File: config.mk
export PLATFORM = ihp-sg13g2
export DESIGN_NAME = alu_result_stage
export DESIGN_NICKNAME = d
export VERILOG_FILES = /design/src/rtl/alu_pkg.sv /design/src/rtl/alu_result_fifo.sv /design/src/rtl/alu_result_stage.sv
export SDC_FILE = /design/constraint.sdc
export NUM_CORES = 1
export LEC_CHECK = 0
export BUFFER_PORTS_ARGS = -buffer_cell sg13g2_buf_2
export CORE_ASPECT_RATIO = 1.25
export CORE_MARGIN = 20
export CORE_UTILIZATION = 27
export DETAILED_ROUTE_END_ITERATION = 16
export GPL_TIMING_DRIVEN = 1
export HOLD_SLACK_MARGIN = 0.1
export REMOVE_ABC_BUFFERS = 1
export SLEW_MARGIN = 30
export SYNTH_ARGS = -nofsm -noshare
export SYNTH_HDL_FRONTEND = slang
export SYNTH_HIERARCHICAL = 1
export SYNTH_SLANG_ARGS = --single-unit
File: constraint.sdc
create_clock -name CLK -period 4.4 [get_ports CLK]
set_input_delay 0.22 -clock CLK [delete_from_list [all_inputs] [get_ports CLK]]
set_output_delay 0.22 -clock CLK [all_outputs]
set_load 0.01 [all_outputs]
File: src/rtl/alu_pkg.sv
// Shared ALU function encodings, result entry layout and one-hot helpers
// for the ALU result stage.
package alu_pkg;

  localparam int ALU_DATA_WIDTH = 16;

  typedef enum logic [1:0] {
    FUN_ARITH = 2'b00,
    FUN_LOGIC = 2'b01,
    FUN_CMP   = 2'b10,
    FUN_SHIFT = 2'b11
  } alu_fun_e;

  typedef struct packed {
    logic [1:0]                src;
    logic [ALU_DATA_WIDTH-1:0] data;
  } result_entry_t;

  // Enable vector order is {shift, cmp, logic, arith}.
  function automatic logic is_onehot4(input logic [3:0] en);
    return (en != 4'b0000) && ((en & (en - 4'b0001)) == 4'b0000);
  endfunction

  function automatic logic [1:0] encode_src(input logic [3:0] en);
    logic [1:0] src;
    case (en)
      4'b0001: src = FUN_ARITH;
      4'b0010: src = FUN_LOGIC;
      4'b0100: src = FUN_CMP;
      4'b1000: src = FUN_SHIFT;
      default: src = FUN_ARITH;
    endcase
    return src;
  endfunction

endpackage

File: src/rtl/alu_result_fifo.sv
// Generic synchronous FIFO with separate occupancy counter; push while full
// and pop while empty are ignored.
module alu_result_fifo #(
  parameter int WIDTH = 18,
  parameter int DEPTH = 4
) (
  input  logic                       clk,
  input  logic                       rst_n,
  input  logic                       push,
  input  logic [WIDTH-1:0]           din,
  input  logic                       pop,
  output logic [WIDTH-1:0]           dout,
  output logic                       full,
  output logic                       empty,
  output logic [$clog2(DEPTH):0]     level
);

  localparam int PTR_W = $clog2(DEPTH);
  localparam int LVL_W = PTR_W + 1;

  logic [WIDTH-1:0] mem_r [DEPTH];
  logic [PTR_W-1:0] wr_ptr_r;
  logic [PTR_W-1:0] rd_ptr_r;
  logic [LVL_W-1:0] level_r;
  logic             push_ok_s;
  logic             pop_ok_s;

  assign full      = (level_r == LVL_W'(DEPTH));
  assign empty     = (level_r == LVL_W'(0));
  assign level     = level_r;
  assign dout      = mem_r[rd_ptr_r];
  assign push_ok_s = push && !full;
  assign pop_ok_s  = pop && !empty;

  // Storage and write pointer; pointers wrap naturally at a power-of-two depth.
  always_ff @(posedge clk or negedge rst_n) begin
    if (!rst_n) begin
      for (int i = 0; i < DEPTH; i++) begin
        mem_r[i] <= '0;
      end
      wr_ptr_r <= '0;
    end else if (push_ok_s) begin
      mem_r[wr_ptr_r] <= din;
      wr_ptr_r        <= wr_ptr_r + PTR_W'(1);
    end
  end

  // Read pointer advance on pop.
  always_ff @(posedge clk or negedge rst_n) begin
    if (!rst_n) begin
      rd_ptr_r <= '0;
    end else if (pop_ok_s) begin
      rd_ptr_r <= rd_ptr_r + PTR_W'(1);
    end
  end

  // Occupancy tracking; simultaneous push and pop leaves it unchanged.
  always_ff @(posedge clk or negedge rst_n) begin
    if (!rst_n) begin
      level_r <= '0;
    end else begin
      case ({push_ok_s, pop_ok_s})
        2'b10:   level_r <= level_r + LVL_W'(1);
        2'b01:   level_r <= level_r - LVL_W'(1);
        default: level_r <= level_r;
      endcase
    end
  end

endmodule

File: src/rtl/alu_result_stage.sv
// Selects the active ALU unit result from one-hot enables, tags it with its
// source code and buffers it behind a valid/ready output.
module alu_result_stage
  import alu_pkg::*;
#(
  parameter int DATA_WIDTH = ALU_DATA_WIDTH,
  parameter int DEPTH      = 4
) (
  input  logic                      CLK,
  input  logic                      RST,
  input  logic                      Arith_Enable,
  input  logic                      Logic_Enable,
  input  logic                      CMP_Enable,
  input  logic                      Shift_Enable,
  input  logic [DATA_WIDTH-1:0]     Arith_OUT,
  input  logic [DATA_WIDTH-1:0]     Logic_OUT,
  input  logic [DATA_WIDTH-1:0]     CMP_OUT,
  input  logic [DATA_WIDTH-1:0]     Shift_OUT,
  input  logic                      IN_VALID,
  output logic                      IN_READY,
  output logic [DATA_WIDTH-1:0]     OUT_DATA,
  output logic [1:0]                OUT_SRC,
  output logic                      OUT_ZERO,
  output logic                      OUT_VALID,
  input  logic                      OUT_READY,
  output logic                      ERR_ONEHOT,
  input  logic                      ERR_CLR,
  output logic [$clog2(DEPTH):0]    LEVEL
);

  localparam int ENTRY_W = DATA_WIDTH + 2;

  logic [3:0]            en_s;
  logic [DATA_WIDTH-1:0] data_sel_s;
  logic [1:0]            src_sel_s;
  logic                  onehot_s;
  logic                  accept_s;
  logic                  push_s;
  logic                  pop_s;
  logic [ENTRY_W-1:0]    head_s;
  logic [ENTRY_W-1:0]    last_r;
  logic [ENTRY_W-1:0]    out_entry_s;
  logic                  full_s;
  logic                  empty_s;
  logic                  err_r;

  assign en_s      = {Shift_Enable, CMP_Enable, Logic_Enable, Arith_Enable};
  assign onehot_s  = is_onehot4(en_s);
  assign src_sel_s = encode_src(en_s);
  assign accept_s  = IN_VALID && IN_READY;
  assign push_s    = accept_s && onehot_s;
  assign pop_s     = OUT_VALID && OUT_READY;

  // Result mux driven by the one-hot unit enables.
  always_comb begin
    data_sel_s = '0;
    case (en_s)
      4'b0001: data_sel_s = Arith_OUT;
      4'b0010: data_sel_s = Logic_OUT;
      4'b0100: data_sel_s = CMP_OUT;
      4'b1000: data_sel_s = Shift_OUT;
      default: data_sel_s = '0;
    endcase
  end

  alu_result_fifo #(
    .WIDTH (ENTRY_W),
    .DEPTH (DEPTH)
  ) u_fifo (
    .clk   (CLK),
    .rst_n (RST),
    .push  (push_s),
    .din   ({src_sel_s, data_sel_s}),
    .pop   (pop_s),
    .dout  (head_s),
    .full  (full_s),
    .empty (empty_s),
    .level (LEVEL)
  );

  assign IN_READY  = !full_s;
  assign OUT_VALID = !empty_s;

  // Last popped entry, so the outputs stay defined while the FIFO is empty.
  always_ff @(posedge CLK or negedge RST) begin
    if (!RST) begin
      last_r <= '0;
    end else if (pop_s) begin
      last_r <= head_s;
    end
  end

  // Output view: live head when valid, otherwise the last popped entry.
  always_comb begin
    out_entry_s = last_r;
    if (!empty_s) begin
      out_entry_s = head_s;
    end else begin
      out_entry_s = last_r;
    end
  end

  assign OUT_DATA = out_entry_s[DATA_WIDTH-1:0];
  assign OUT_SRC  = out_entry_s[ENTRY_W-1 -: 2];
  assign OUT_ZERO = (out_entry_s[DATA_WIDTH-1:0] == '0);

  // Sticky one-hot error; a new error takes priority over a clear.
  always_ff @(posedge CLK or negedge RST) begin
    if (!RST) begin
      err_r <= 1'b0;
    end else if (accept_s && !onehot_s) begin
      err_r <= 1'b1;
    end else if (ERR_CLR) begin
      err_r <= 1'b0;
    end
  end

  assign ERR_ONEHOT = err_r;

endmodule

* After elaboration in Yosys (flattened, before gate mapping) *
Cells that the tools add are included.

word-level totals
  register bits after elaboration = 98
  latch bits = 0
  RAM bits = 0
  memory bits (read-only) = 0
  bits of input ports = 73
  output and inout bits = 25
  word-level logic and storage cells = 56
  memories = 0

cells by class
  add/sub/neg operators = 5
  multipliers = 0
  div/mod/pow operators = 0
  order comparisons = 3
  equality and inequality tests = 7
  shift-type cells = 0
  muxes and demuxes = 12
  bitwise operators = 3
  reductions and logical operators = 17

operators with widths
  operator                                                                count
  72-bit bitwise mux                                                      1
  18-bit two-way mux                                                      4
  16-bit case mux with 4 select lines                                     1
  18-bit binary-select mux with 2-bit select                              1
  18-bit demux with 2-bit select                                          1
  16-bit zero test                                                        1
  1-bit logical AND                                                       8
  3-bit >= comparator (second input constant)                             2
  2-bit inverter with 3-bit output                                        2
  2-bit case mux with 3 select lines                                      1
  3-bit case mux with 2 select lines                                      1
  2-bit by 1-bit adder with 2-bit output (second input constant)          2
  4-bit AND                                                               1
  4-bit by 1-bit equality test with 1-bit output (second input constant)  1
  4-bit by 2-bit equality test with 1-bit output (second input constant)  1
  4-bit by 3-bit equality test with 1-bit output (second input constant)  1
  4-bit equality test (second input constant)                             1
  4-bit zero test                                                         1
  2-bit nonzero test                                                      2
  4-bit nonzero test                                                      1
  4-bit by 1-bit subtractor with 4-bit output (second input constant)     1
  3-bit by 1-bit adder with 3-bit output (second input constant)          1
  3-bit equality test (second input constant)                             1
  1-bit zero test                                                         3
  6 further kinds                                                         7

* Depth between registers and ports, before layout *
Gate-level depths: netlist of the first run.

  depth after elaboration = 8
  gate-level depth with buffers = 12
  mapped depth without buffers = 9

* Hierarchy *
The synthesis of the first run kept the hierarchy.

by module, submodules not included
  module            instances  cells each  area an instance (um^2)  sequential area each (um^2)
  alu_result_fifo   1          223         6653.4                   3870.1
  alu_result_stage  1          137         2511.7                   930.8

* Least setup slack after synthesis of the first run *
OpenSTA, ideal clock, no wires.

  kind = register -> register
  from = reg u_fifo.level_r[0], in the netlist u_fifo/level[0]
  to = reg u_fifo.level_r[2], in the netlist u_fifo/level[2]
  library setup time = 121 ps
  arrival = 1470 ps
  data required time = 4279 ps
  path slack = 2808 ps
  stages on the path, launching flop included = 12
  buffers on the path = 4
  period minus slack after synthesis = 1592 ps
  cells stage by stage = dfrbpq_1 buf_16 nor3_1 buf_8 inv_1 nand2_1 buf_4 buf_4 inv_1 nor2b_1 and4_2 nor3_1

between the ends
  elaborated cells on any way between the ends = 15
  classes of those cells = add/sub: 2; eq/ne: 3; mux: 1; reduce/logical: 9

RTL lines
  what                                                                                          line                    RTL
  start, declared                                                                               alu_result_fifo.sv:24   logic [LVL_W-1:0] level_r;
  start signal, assigned                                                                        alu_result_fifo.sv:63   2'b10: level_r <= level_r + LVL_W'(1);
  start signal, assigned                                                                        alu_result_fifo.sv:64   2'b01: level_r <= level_r - LVL_W'(1);
  start signal, assigned                                                                        alu_result_fifo.sv:65   default: level_r <= level_r;
  3-bit zero test (*)                                                                           alu_result_fifo.sv:29   assign empty = (level_r == LVL_W'(0));
  via empty_s                                                                                   alu_result_stage.sv:44  logic empty_s;
  1-bit zero test (*)                                                                           alu_result_stage.sv:82  assign OUT_VALID = !empty_s;
  via OUT_VALID                                                                                 alu_result_stage.sv:24  output logic OUT_VALID,
  1-bit logical AND (*)                                                                         alu_result_stage.sv:52  assign pop_s = OUT_VALID && OUT_READY;
  via pop_s                                                                                     alu_result_stage.sv:39  logic pop_s;
  1-bit logical AND (*)                                                                         alu_result_fifo.sv:33   assign pop_ok_s = pop && !empty;
  2-bit by 1-bit equality test with 1-bit output / 2-bit equality test (equally long branches)  alu_result_fifo.sv:62   case ({push_ok_s, pop_ok_s})
  3-bit case mux with 2 select lines / 2-bit nonzero test (equally long branches)               --

Mark *: on every way through the listed nets, which the timed path passes. The rest lies on a longest branch.
A chain may end at the register's enable or synchronous reset.

* Worst setup path in the final report of the first run *
  from = reg u_fifo.level_r[2], in the netlist u_fifo/level[2]
  to = out OUT_ZERO

between the ends
  cells in the longest elaborated chain, start to end = 3

RTL lines
  what                line                     RTL
  3-bit zero test     alu_result_fifo.sv:29
  via empty_s         alu_result_stage.sv:44
  18-bit two-way mux  alu_result_stage.sv:96   if (!empty_s) begin
  16-bit zero test    alu_result_stage.sv:105  assign OUT_ZERO = (out_entry_s[DATA_WIDTH-1:0] == '0);
  end, declared       alu_result_stage.sv:23   output logic OUT_ZERO,

The timed path passes the listed nets, and every way through them passes these cells.

==> flow_metrics.env, run 1 <==
export IMPL_cts_sink_count=98
export IMPL_cts_reportedPaths_clkPinSlew_ps=30
export IMPL_synthFlopType="dfrbpq_1"
export IMPL_grt_pass1_vias=3803
export IMPL_die_h_um=246
export IMPL_cts_buffer_depth=2
export IMPL_core_area_mm2=0.03298
export IMPL_n_tap_cell=0
export IMPL_drv_fanout=1
export IMPL_p_seq_share_pct=49.9
export IMPL_p_int_mw=2.666
export IMPL_totalWireLength_um=19240
export IMPL_rows=53
export IMPL_finalSetupTns_ps=0
export IMPL_avgRoutedWirePerCell_um=37.80
export IMPL_portBuffers=97
export IMPL_cts_resized=0
export IMPL_grt_usage_pct=5.149
export IMPL_die_w_um=204.8
export IMPL_cts_tree="done"
export IMPL_finalWeightedCongestion=0.5196
export IMPL_drive_above_1_share_pct=26.92
export IMPL_seqCellArea_mm2=0.004801
export IMPL_clockPowerShare_pct=24.4
export IMPL_yosys_warnings=4
export IMPL_outcome="complete, but fails checks"
export IMPL_drt_antenna_violating_nets=0
export IMPL_yosysSeqAreaShare_pct=52.38
export IMPL_power_share_combinational_pct=25.7
export IMPL_relSlewSlack_pct=81.27
export IMPL_worstPathArrival_ps=2220
export IMPL_cp_required_ps=4180
export IMPL_setup_viol_count_final=0
export IMPL_grt_pass1_wl_um=28630
export IMPL_hold_depth=3
export IMPL_failed_checks="fanout limit"
export IMPL_leakage_nw=1467
export IMPL_first_pass_iters=4
export IMPL_rrSetupSlack_ps=2260
export IMPL_fin_crit_sh_pct=55.50
export IMPL_rsz0062_at_grt="no"
export IMPL_final_common_cell="mux2_1"
export IMPL_insertion_delay_ps=300
export IMPL_cts_root_buffer="buf_8"
export IMPL_final_nets=570
export IMPL_timing_hold_ws_ps=208.5
export IMPL_fin_worst_skew_ps=4.709
export IMPL_powerDensity_mw_per_mm2=316.4
export IMPL_cts_made_buffers=17
export IMPL_syn_area_per_cell_um2=25.46
export IMPL_p_switching_mw=0.7079
export IMPL_drt_iter0_drc=137
export IMPL_hold_viol=0
export IMPL_vias_per_cell=6.694
export IMPL_grt_max_degree=17
export IMPL_grt_overflow=0
export IMPL_finalMaxSlewViolations=0
export IMPL_antenna_found_initial=0
export IMPL_end_kind="primary output"
export IMPL_p_total_mw=3.375
export IMPL_netlist_area_mm2=0.009166
export IMPL_htree_levels=4
export IMPL_critPathLaunchType="flip-flop"
export IMPL_num_vias=3407
export IMPL_start_util_pct=27.79
export IMPL_critical_path_class="reg2out"
export IMPL_multi_input_area_mm2=0.003763
export IMPL_ys_ff_latch=98
export IMPL_ios=98
export IMPL_dieArea_mm2=0.05038
export IMPL_drv_cap=0
export IMPL_crit_fanout=8
export IMPL_mostFrequentLayoutCells="mux2_1, dfrbpq_1, buf_2"
export IMPL_synth_distinct_cells=34
export IMPL_post_dp_hpwl_um=15280
export IMPL_period_minus_slack_ps=2442
export IMPL_irDropWorstVdd_mv=2.433
export IMPL_fillCellCount=2090
export IMPL_postSynthCellCount=360
export IMPL_area_growth_pct=16.37
export IMPL_worst_hold_path_type="in2reg"
export IMPL_sw_frac_of_total_pct=20.97
export IMPL_clock_fmax_mhz=409.5
export IMPL_r2r_cells=11
export IMPL_antenna_cells=0
export IMPL_utilization_pct=32.34
export IMPL_route_detailed_drc=0
export IMPL_tightestPinTransition_ps=469.6
==> layout make-up <==
class	instances	share of cell area, %
Multi-Input combinational cell	229	35.28
Timing Repair Buffer	142	11.40
Inverter	9	0.5783
Clock buffer	17	7.025
Sequential cell	98	45.01
Clock inverter	14	0.7144
==> final timing paths <==
check | from | end
max | u_fifo/level[2] | OUT_ZERO
min | IN_VALID | ERR_ONEHOT
max reg2reg | u_fifo/level[1] | u_fifo/mem_r[52]
min reg2reg | u_fifo/wr_ptr_r[0] | u_fifo/wr_ptr_r[0]
max in group asynchronous | RST | u_fifo/mem_r[7]
min in group asynchronous | RST | u_fifo/mem_r[50]
==> repair_timing <==
item | 4_1_cts | 5_1_grt
setup endpoints to repair | 0 | 0
setup buffers | 0 | 0
hold buffers | 1 | 0
endpoints found under the hold margin | 1 | 0
==> logic make-up after synthesis <==
logic type / after synthesis / synth area share [%]
and+or+nand+nor: 56 / 6.137
muxes: 129 / 29.62
xor gates and xnor gates: 4 / 0.6335
AOI/OAI and AO/OA: 40 / 4.659
DFF: 98 / 52.38
buffers and inverters: 33 / 6.573
==> flip-flops by register name (all words and copies together) (netlist names) <==
signal,cells
u_fifo/rd_ptr_r,2
u_fifo/wr_ptr_r,2
u_fifo/mem_r,72
last_r,18
ERR_ONEHOT,1
u_fifo/level,3
==> synth_stat cells (all sizes together) (3+ instances only) <==
master  number  area [um^2]
dfrbpq      98         4801
nand2       23        170.6
buf         24        540.7
mux2       111         2028
and4         3        47.17
a21oi        3        27.22
nor4         9        130.6
inv          9        61.69
nor2b        5        48.99
mux4        18        685.8
a22oi       32        347.2
nor2         3        25.40
o21ai        3        27.22
xnor2        3        43.55
nor3         6        68.95
==> per-stage QoR <==
stage / setup WS [ps] / instance area [um^2] / instances
floorplan: 1726 / 8626 / 336
global placement: 2115 / 9825 / 477
detailed placement: 2091 / 9825 / 477
CTS: 1893 / 10670 / 509
global route: 1722 / 10670 / 509
finish: 1958 / 10670 / 509
==> power by group through the flow <==
stage	logic (mW)	clock network (mW)	registers, mW
after floorplan	0.608	0	1.70
after global placement	0.862	0	1.68
after detailed placement	0.873	0	1.70
after CTS	0.879	0.833	1.69
after global routing	0.933	0.864	1.70
final	0.866	0.824	1.69
==> routing by layer <==
layer   track usage, %  routed length [um]  vias up
Metal4         0.04325                 264        0
Metal3           7.369                7677       51
Metal2           13.89               11300     1618
Metal1               -                   -     1738
Metal5               0                   0        -
==> critical path, stage by stage, from the launching register on <==
cell      delay, ps
dfrbpq_1        240
nor3_1          400
buf_1           330
buf_1           270
mux2_1          220
nor4_1          180
and4_1          190
buf_2            90
Note: power is estimated with default switching activity, not from simulation.
==> run 2: changes to the inputs <==
clock period = 2.1 ns   (was 4.4 ns; I/O delays follow)
==> flow_metrics.env, run 2 (synthesis results as in run 1) <==
export IMPL_crit_fanout=8
export IMPL_rows=53
export IMPL_clockPowerShare_pct=24.2
export IMPL_first_pass_iters=4
export IMPL_finalMaxSlewViolations=0
export IMPL_powerDensity_mw_per_mm2=658.9
export IMPL_highest_layer="Metal4"
export IMPL_drt_iter0_drc=196
export IMPL_fillCellCount=2074
export IMPL_insertion_delay_ps=300
export IMPL_drt_antenna_violating_nets=0
export IMPL_start_util_pct=27.79
export IMPL_grt_max_degree=17
export IMPL_power_share_combinational_pct=26.1
export IMPL_utilization_pct=32.81
export IMPL_cts_reportedPaths_clkPinSlew_ps=30
export IMPL_hold_viol=0
export IMPL_largest_register="u_fifo/mem_r"
export IMPL_cts_setup_buffers=0
export IMPL_drv_cap=0
export IMPL_crit_chain="buf_4, mux4_1, mux2_1, nor4_1, and4_1, buf_2"
export IMPL_vias_per_cell=6.767
export IMPL_cp_required_ps=2000
export IMPL_mostFrequentLayoutCells="buf_2, mux2_1, dfrbpq_1"
export IMPL_post_dp_hpwl_um=15200
export IMPL_route_detailed_drc=0
export IMPL_max_stage_delay_ps=300
export IMPL_end_kind="primary output"
export IMPL_cts_buffer_depth=2
export IMPL_totalWireLength_um=19120
export IMPL_p_seq_share_pct=49.7
export IMPL_period_minus_slack_ps=1915
export IMPL_failed_checks="fanout limit"
export IMPL_grt_overflow=0
export IMPL_post_place_ws_ps=307.2
export IMPL_fin_worst_skew_ps=8.035
export IMPL_sw_frac_of_total_pct=20.84
export IMPL_antenna_cells=0
export IMPL_setup_viol_count_final=0
export IMPL_final_nets=576
export IMPL_multi_input_area_mm2=0.003774
export IMPL_leakage_nw=1460
export IMPL_drive_above_1_share_pct=29.71
export IMPL_die_h_um=246
export IMPL_critPathLaunchType="flip-flop"
export IMPL_irDropWorstVdd_mv=4.939
export IMPL_outcome="complete, but fails checks"
export IMPL_die_w_um=204.8
export IMPL_htree_levels=4
export IMPL_p_switching_mw=1.486
export IMPL_routed_wl_metal3_um=7749
export IMPL_worst_hold_path_type="in2reg"
export IMPL_n_tap_cell=0
export IMPL_drv_fanout=1
export IMPL_rsz0062_at_grt="no"
export IMPL_placed_area_mm2=0.009923
export IMPL_final_common_cell="buf_2"
export IMPL_grt_usage_pct=5.113
export IMPL_worstPathArrival_ps=1810
export IMPL_wl_metal4_um=134
export IMPL_metal2_length_um=11240
export IMPL_area_growth_pct=18.05
export IMPL_critical_path_class="reg2out"
export IMPL_setup_ws_ps=184.7
export IMPL_fin_crit_sh_pct=91.20
export IMPL_cts_root_buffer="buf_8"
export IMPL_cts_tree="done"
export IMPL_seqCellArea_mm2=0.004803
export IMPL_critPathSlowestCell="dfrbpq_1"
export IMPL_ios=98
export IMPL_antenna_found_initial=0
export IMPL_p_total_mw=7.131
export IMPL_cts_sink_count=98
export IMPL_portBuffers=97
export IMPL_num_vias=3485
export IMPL_dieArea_mm2=0.05038
export IMPL_relSlewSlack_pct=86.08
export IMPL_final_area_mm2=0.01082
export IMPL_clock_fmax_mhz=522.1
export IMPL_grt_pass1_vias=3755
export IMPL_p_int_mw=5.643
export IMPL_core_area_mm2=0.03298
export IMPL_grt_pass1_wl_um=28310
export IMPL_tightestPinTransition_ps=349.2
export IMPL_cts_made_buffers=17
export IMPL_rrSetupSlack_ps=460
export IMPL_largest_reg_flops=72
export IMPL_avgRoutedWirePerCell_um=37.13
export IMPL_finalWeightedCongestion=0.5140
run 2: cell types whose count changed in the layout (fill, tap and decap cells not counted), sizes merged:
| cell | change |
|---|---|
| buf | +4 |
| dlygate4sd3 | +2 |
run 2: cell type report:
| cell class | instances | share of cell area, % |
|---|---|---|
| Clock inverter | 14 | 0.7042 |
| Clock buffer | 17 | 6.925 |
| Multi-Input combinational cell | 229 | 34.88 |
| Timing Repair Buffer | 148 | 12.54 |
| Inverter | 9 | 0.5701 |
| Sequential cell | 98 | 44.38 |
run 2: worst max-delay path: cells and delay by family (launching register included):
kind	cells	cell delay (ps)
buffers and inverters	2	330
flip-flops	1	300
multiplexers	2	430
AND/OR/NAND/NOR	2	450
run 2: path summary, 6_finish.rpt:
kind | start | to | cells past startpoint
worst max-delay path | u_fifo/rd_ptr_r[0] | OUT_ZERO | 6
worst min-delay path | Arith_OUT[1] | u_fifo/mem_r[1] | 4
worst max register to register | u_fifo/level[0] | u_fifo/mem_r[53] | 9
worst min register to register | u_fifo/wr_ptr_r[0] | u_fifo/wr_ptr_r[0] | 1
max in group asynchronous | RST | u_fifo/mem_r[30] | 5
min in group asynchronous | RST | u_fifo/mem_r[21] | 2
run 2: what timing repair did:
action,4_1_cts,5_1_grt
hold buffers,3,0
endpoints found under the hold margin,5,0
endpoints found under the setup margin,0,1
gates resized for setup,0,4
run 2: power groups by stage:
stage          registers (mW)  clock network, mW  logic [mW]
5_1_grt                  3.59               1.82        1.99
4_1_cts                  3.55               1.74        1.87
2_1_floorplan            3.57                  0        1.27
3_5_place_dp             3.57                  0        1.86
6_report                 3.55               1.72        1.86
3_3_place_gp             3.56                  0        1.82
run 2: metal layers:
layer   vias up  GRT usage [%]
Metal1     1741              -
Metal2     1705          13.67
Metal3       39          7.443
Metal4        0              0
Metal5        -              0
run 2: through the flow:
step | hold slack [ps] | cells | TNS, ps
finish | 152.7 | 515 | 0
global placement | 293.6 | 481 | 0
CTS | 135.1 | 515 | 0
floorplan | 202.0 | 336 | -6564
detailed placement | 300.1 | 481 | 0
global route | 131.4 | 515 | 0
==> run 3: changes to the inputs <==
CORE_MARGIN = default   (was 20)
SYNTH_HIERARCHICAL = default   (was 1)
==> flow_metrics.env, run 3 <==
export IMPL_vias_per_cell=6.600
export IMPL_htree_levels=4
export IMPL_synth_area_top_cells="dfrbpq_1, mux2_1, mux4_1"
export IMPL_drive_above_1_share_pct=24.32
export IMPL_metal2_length_um=10690
export IMPL_max_stage_delay_ps=360
export IMPL_die_h_um=237.3
export IMPL_r2r_start="u_fifo.level[2]"
export IMPL_crit_top_cell="buf_2"
export IMPL_largest_reg_flops=72
export IMPL_synth_distinct_cells=28
export IMPL_grt_pass1_vias=3784
export IMPL_core_area_mm2=0.03231
export IMPL_leakage_nw=1428
export IMPL_final_area_mm2=0.01063
export IMPL_dieArea_mm2=0.04672
export IMPL_drt_antenna_violating_nets=0
export IMPL_ys_ff_latch=98
export IMPL_globalRoutemetal2Util_pct=14.12
export IMPL_cp_required_ps=2000
export IMPL_post_dp_hpwl_um=15000
export IMPL_drv_fanout=1
export IMPL_grtUsagemetal3_pct=8.139
export IMPL_relSlewSlack_pct=71.85
export IMPL_die_w_um=196.9
export IMPL_n_tap_cell=0
export IMPL_drt_iter0_drc=175
export IMPL_finalMaxSlewViolations=0
export IMPL_cts_root_buffer="buf_8"
export IMPL_largest_register="u_fifo.mem_r"
export IMPL_insertion_delay_ps=300
export IMPL_wl_metal4_um=163
export IMPL_first_pass_iters=4
export IMPL_metal4_usage_pct=0
export IMPL_route_detailed_drc=0
export IMPL_cts_sink_count=98
export IMPL_cts_tree="done"
export IMPL_cts_setup_buffers=0
export IMPL_area_growth_pct=20.28
export IMPL_mostFrequentLayoutCells="buf_2, mux2_1, dfrbpq_1"
export IMPL_irDropWorstVdd_mv=3.738
export IMPL_yosysTopAreaCellShare_pct=54.31
export IMPL_grt_pass1_wl_um=27780
export IMPL_worstPathArrival_ps=1850
export IMPL_top_usage_layer="Metal2"
export IMPL_syn_area_per_cell_um2=24.36
export IMPL_crit_fanout=8
export IMPL_crit_path_start="u_fifo.rd_ptr_r[0]"
export IMPL_critPathSlowestCell="dfrbpq_1"
export IMPL_yosysSeqAreaShare_pct=54.31
export IMPL_grt_overflow=0
export IMPL_critPathLaunchType="flip-flop"
export IMPL_cts_buffer_depth=2
export IMPL_min_from="IN_VALID"
export IMPL_cts_reportedPaths_clkPinSlew_ps=30
export IMPL_netlist_area_mm2=0.008842
export IMPL_totalWireLength_um=18640
export IMPL_finalSetupTns_ps=0
export IMPL_antenna_found_initial=0
export IMPL_setup_viol_count_final=0
export IMPL_start_util_pct=27.36
export IMPL_failed_checks="fanout limit"
export IMPL_drv_cap=0
export IMPL_outcome="complete, but fails checks"
export IMPL_fin_crit_sh_pct=92.97
export IMPL_num_vias=3419
export IMPL_cts_made_buffers=17
export IMPL_rows=53
export IMPL_worst_hold_path_type="in2reg"
export IMPL_final_common_cell="buf_2"
export IMPL_tightestPinTransition_ps=705.8
export IMPL_fin_worst_skew_ps=5.602
export IMPL_crit_chain="buf_2, mux4_1, mux2_1, nor4_1, and4_1, buf_2"
export IMPL_period_minus_slack_ps=1952
export IMPL_portBuffers=97
export IMPL_clock_fmax_mhz=512.2
export IMPL_yosys_warnings=1
export IMPL_end_kind="primary output"
export IMPL_postSynthCellCount=363
export IMPL_synth_most_common_cell="mux2_1"
export IMPL_synthFlopType="dfrbpq_1"
export IMPL_final_nets=579
export IMPL_ios=98
export IMPL_antenna_cells=0
export IMPL_powerDensity_mw_per_mm2=708.4
export IMPL_hold_viol=0
export IMPL_placed_area_mm2=0.009760
export IMPL_yosysTopAreaCell="dfrbpq_1"
export IMPL_critical_path_class="reg2out"
export IMPL_grt_max_degree=17
export IMPL_cts_resized=0
export IMPL_grt_usage_pct=5.388
export IMPL_ctsHoldBuffers=3
export IMPL_rsz0062_at_grt="no"
export IMPL_routed_wl_metal3_um=7790
export IMPL_synthTopCellsByCount="mux2_1, dfrbpq_1, a22oi_1, nand2_1, mux4_1"
export IMPL_finalWeightedCongestion=0.5222
export IMPL_avgRoutedWirePerCell_um=35.99
==> run 3: cell count changes in the layout (fill, tap and decap cells not counted), sizes merged, moves of 4 or more <==
cell / previous run / this run
nand2: 23 / 27
nor4: 9 / 5
nor2: 3 / 7
o21ai: 3 / 9
nor2b: 5 / 1
mux2: 111 / 102
==> run 3: worst paths after layout <==
path | cells past startpoint | to | slack [ps]
max reg2reg | 6 | last_r[2] | 560
min | 4 | ERR_ONEHOT | 130
max in group asynchronous | 5 | u_fifo.level[0] | 1020
max | 6 | OUT_ZERO | 150
min in group asynchronous | 2 | u_fifo.mem_r[17] | 420
min reg2reg | 2 | u_fifo.mem_r[17] | 280
==> run 3: routing by layer <==
layer   vias to the layer above  share of wire (%)
Metal5                        -                  0
Metal4                        0               0.87
Metal3                       27                 42
Metal2                     1640                 57
Metal1                     1752                  -
==> run 3: cell families after synthesis <==
logic type      synth area share [%]
xor+xnor                       1.149
buf+inv                        4.495
mux                            28.69
simple gates                   5.931
flops                          54.31
compound gates                 5.425
==> run 3: critical path, delay by kind of cell, from the launching register on <==
kind	cells	cell delay, ps
AND/OR/NAND/NOR	2	390
multiplexers	2	430
buffers and inverters	2	380
flip-flops	1	360
==> run 3: through the flow <==
| stage | power (mW) | worst slack, ps | std cells | hold WS [ps] | utilization, % |
|---|---|---|---|---|---|
| after floorplan | 5.173 | 132.4 | 336 | 186.0 | - |
| after global placement | 5.809 | 473.8 | 484 | 263.1 | 30.21 |
| after detailed placement | 5.863 | 436.7 | 484 | 273.7 | 30.21 |
| after CTS | 7.600 | 124.5 | 518 | 107.7 | 32.91 |
| after global routing | 7.849 | 13.43 | 518 | 119.3 | 32.91 |
| final | 7.533 | 147.6 | 518 | 129.5 | 32.91 |
==> run 3: power by group <==
| group | internal, mW | total (mW) | switching, mW |
|---|---|---|---|
| combinational | 1.25 | 2.02 | 0.775 |
| sequential | 3.49 | 3.78 | 0.293 |
| clock | 1.16 | 1.73 | 0.566 |
| total | 5.90 | 7.53 | 1.63 |
==> run 3: area by class of cell <==
class,count,area (um^2)
Fill cell,2033,21680
Clock inverter,14,76.20
Sequential cell,98,4801
Inverter,7,38.10
Clock buffer,17,749.3
Multi-Input combinational cell,231,3643
Timing Repair Buffer,151,1326
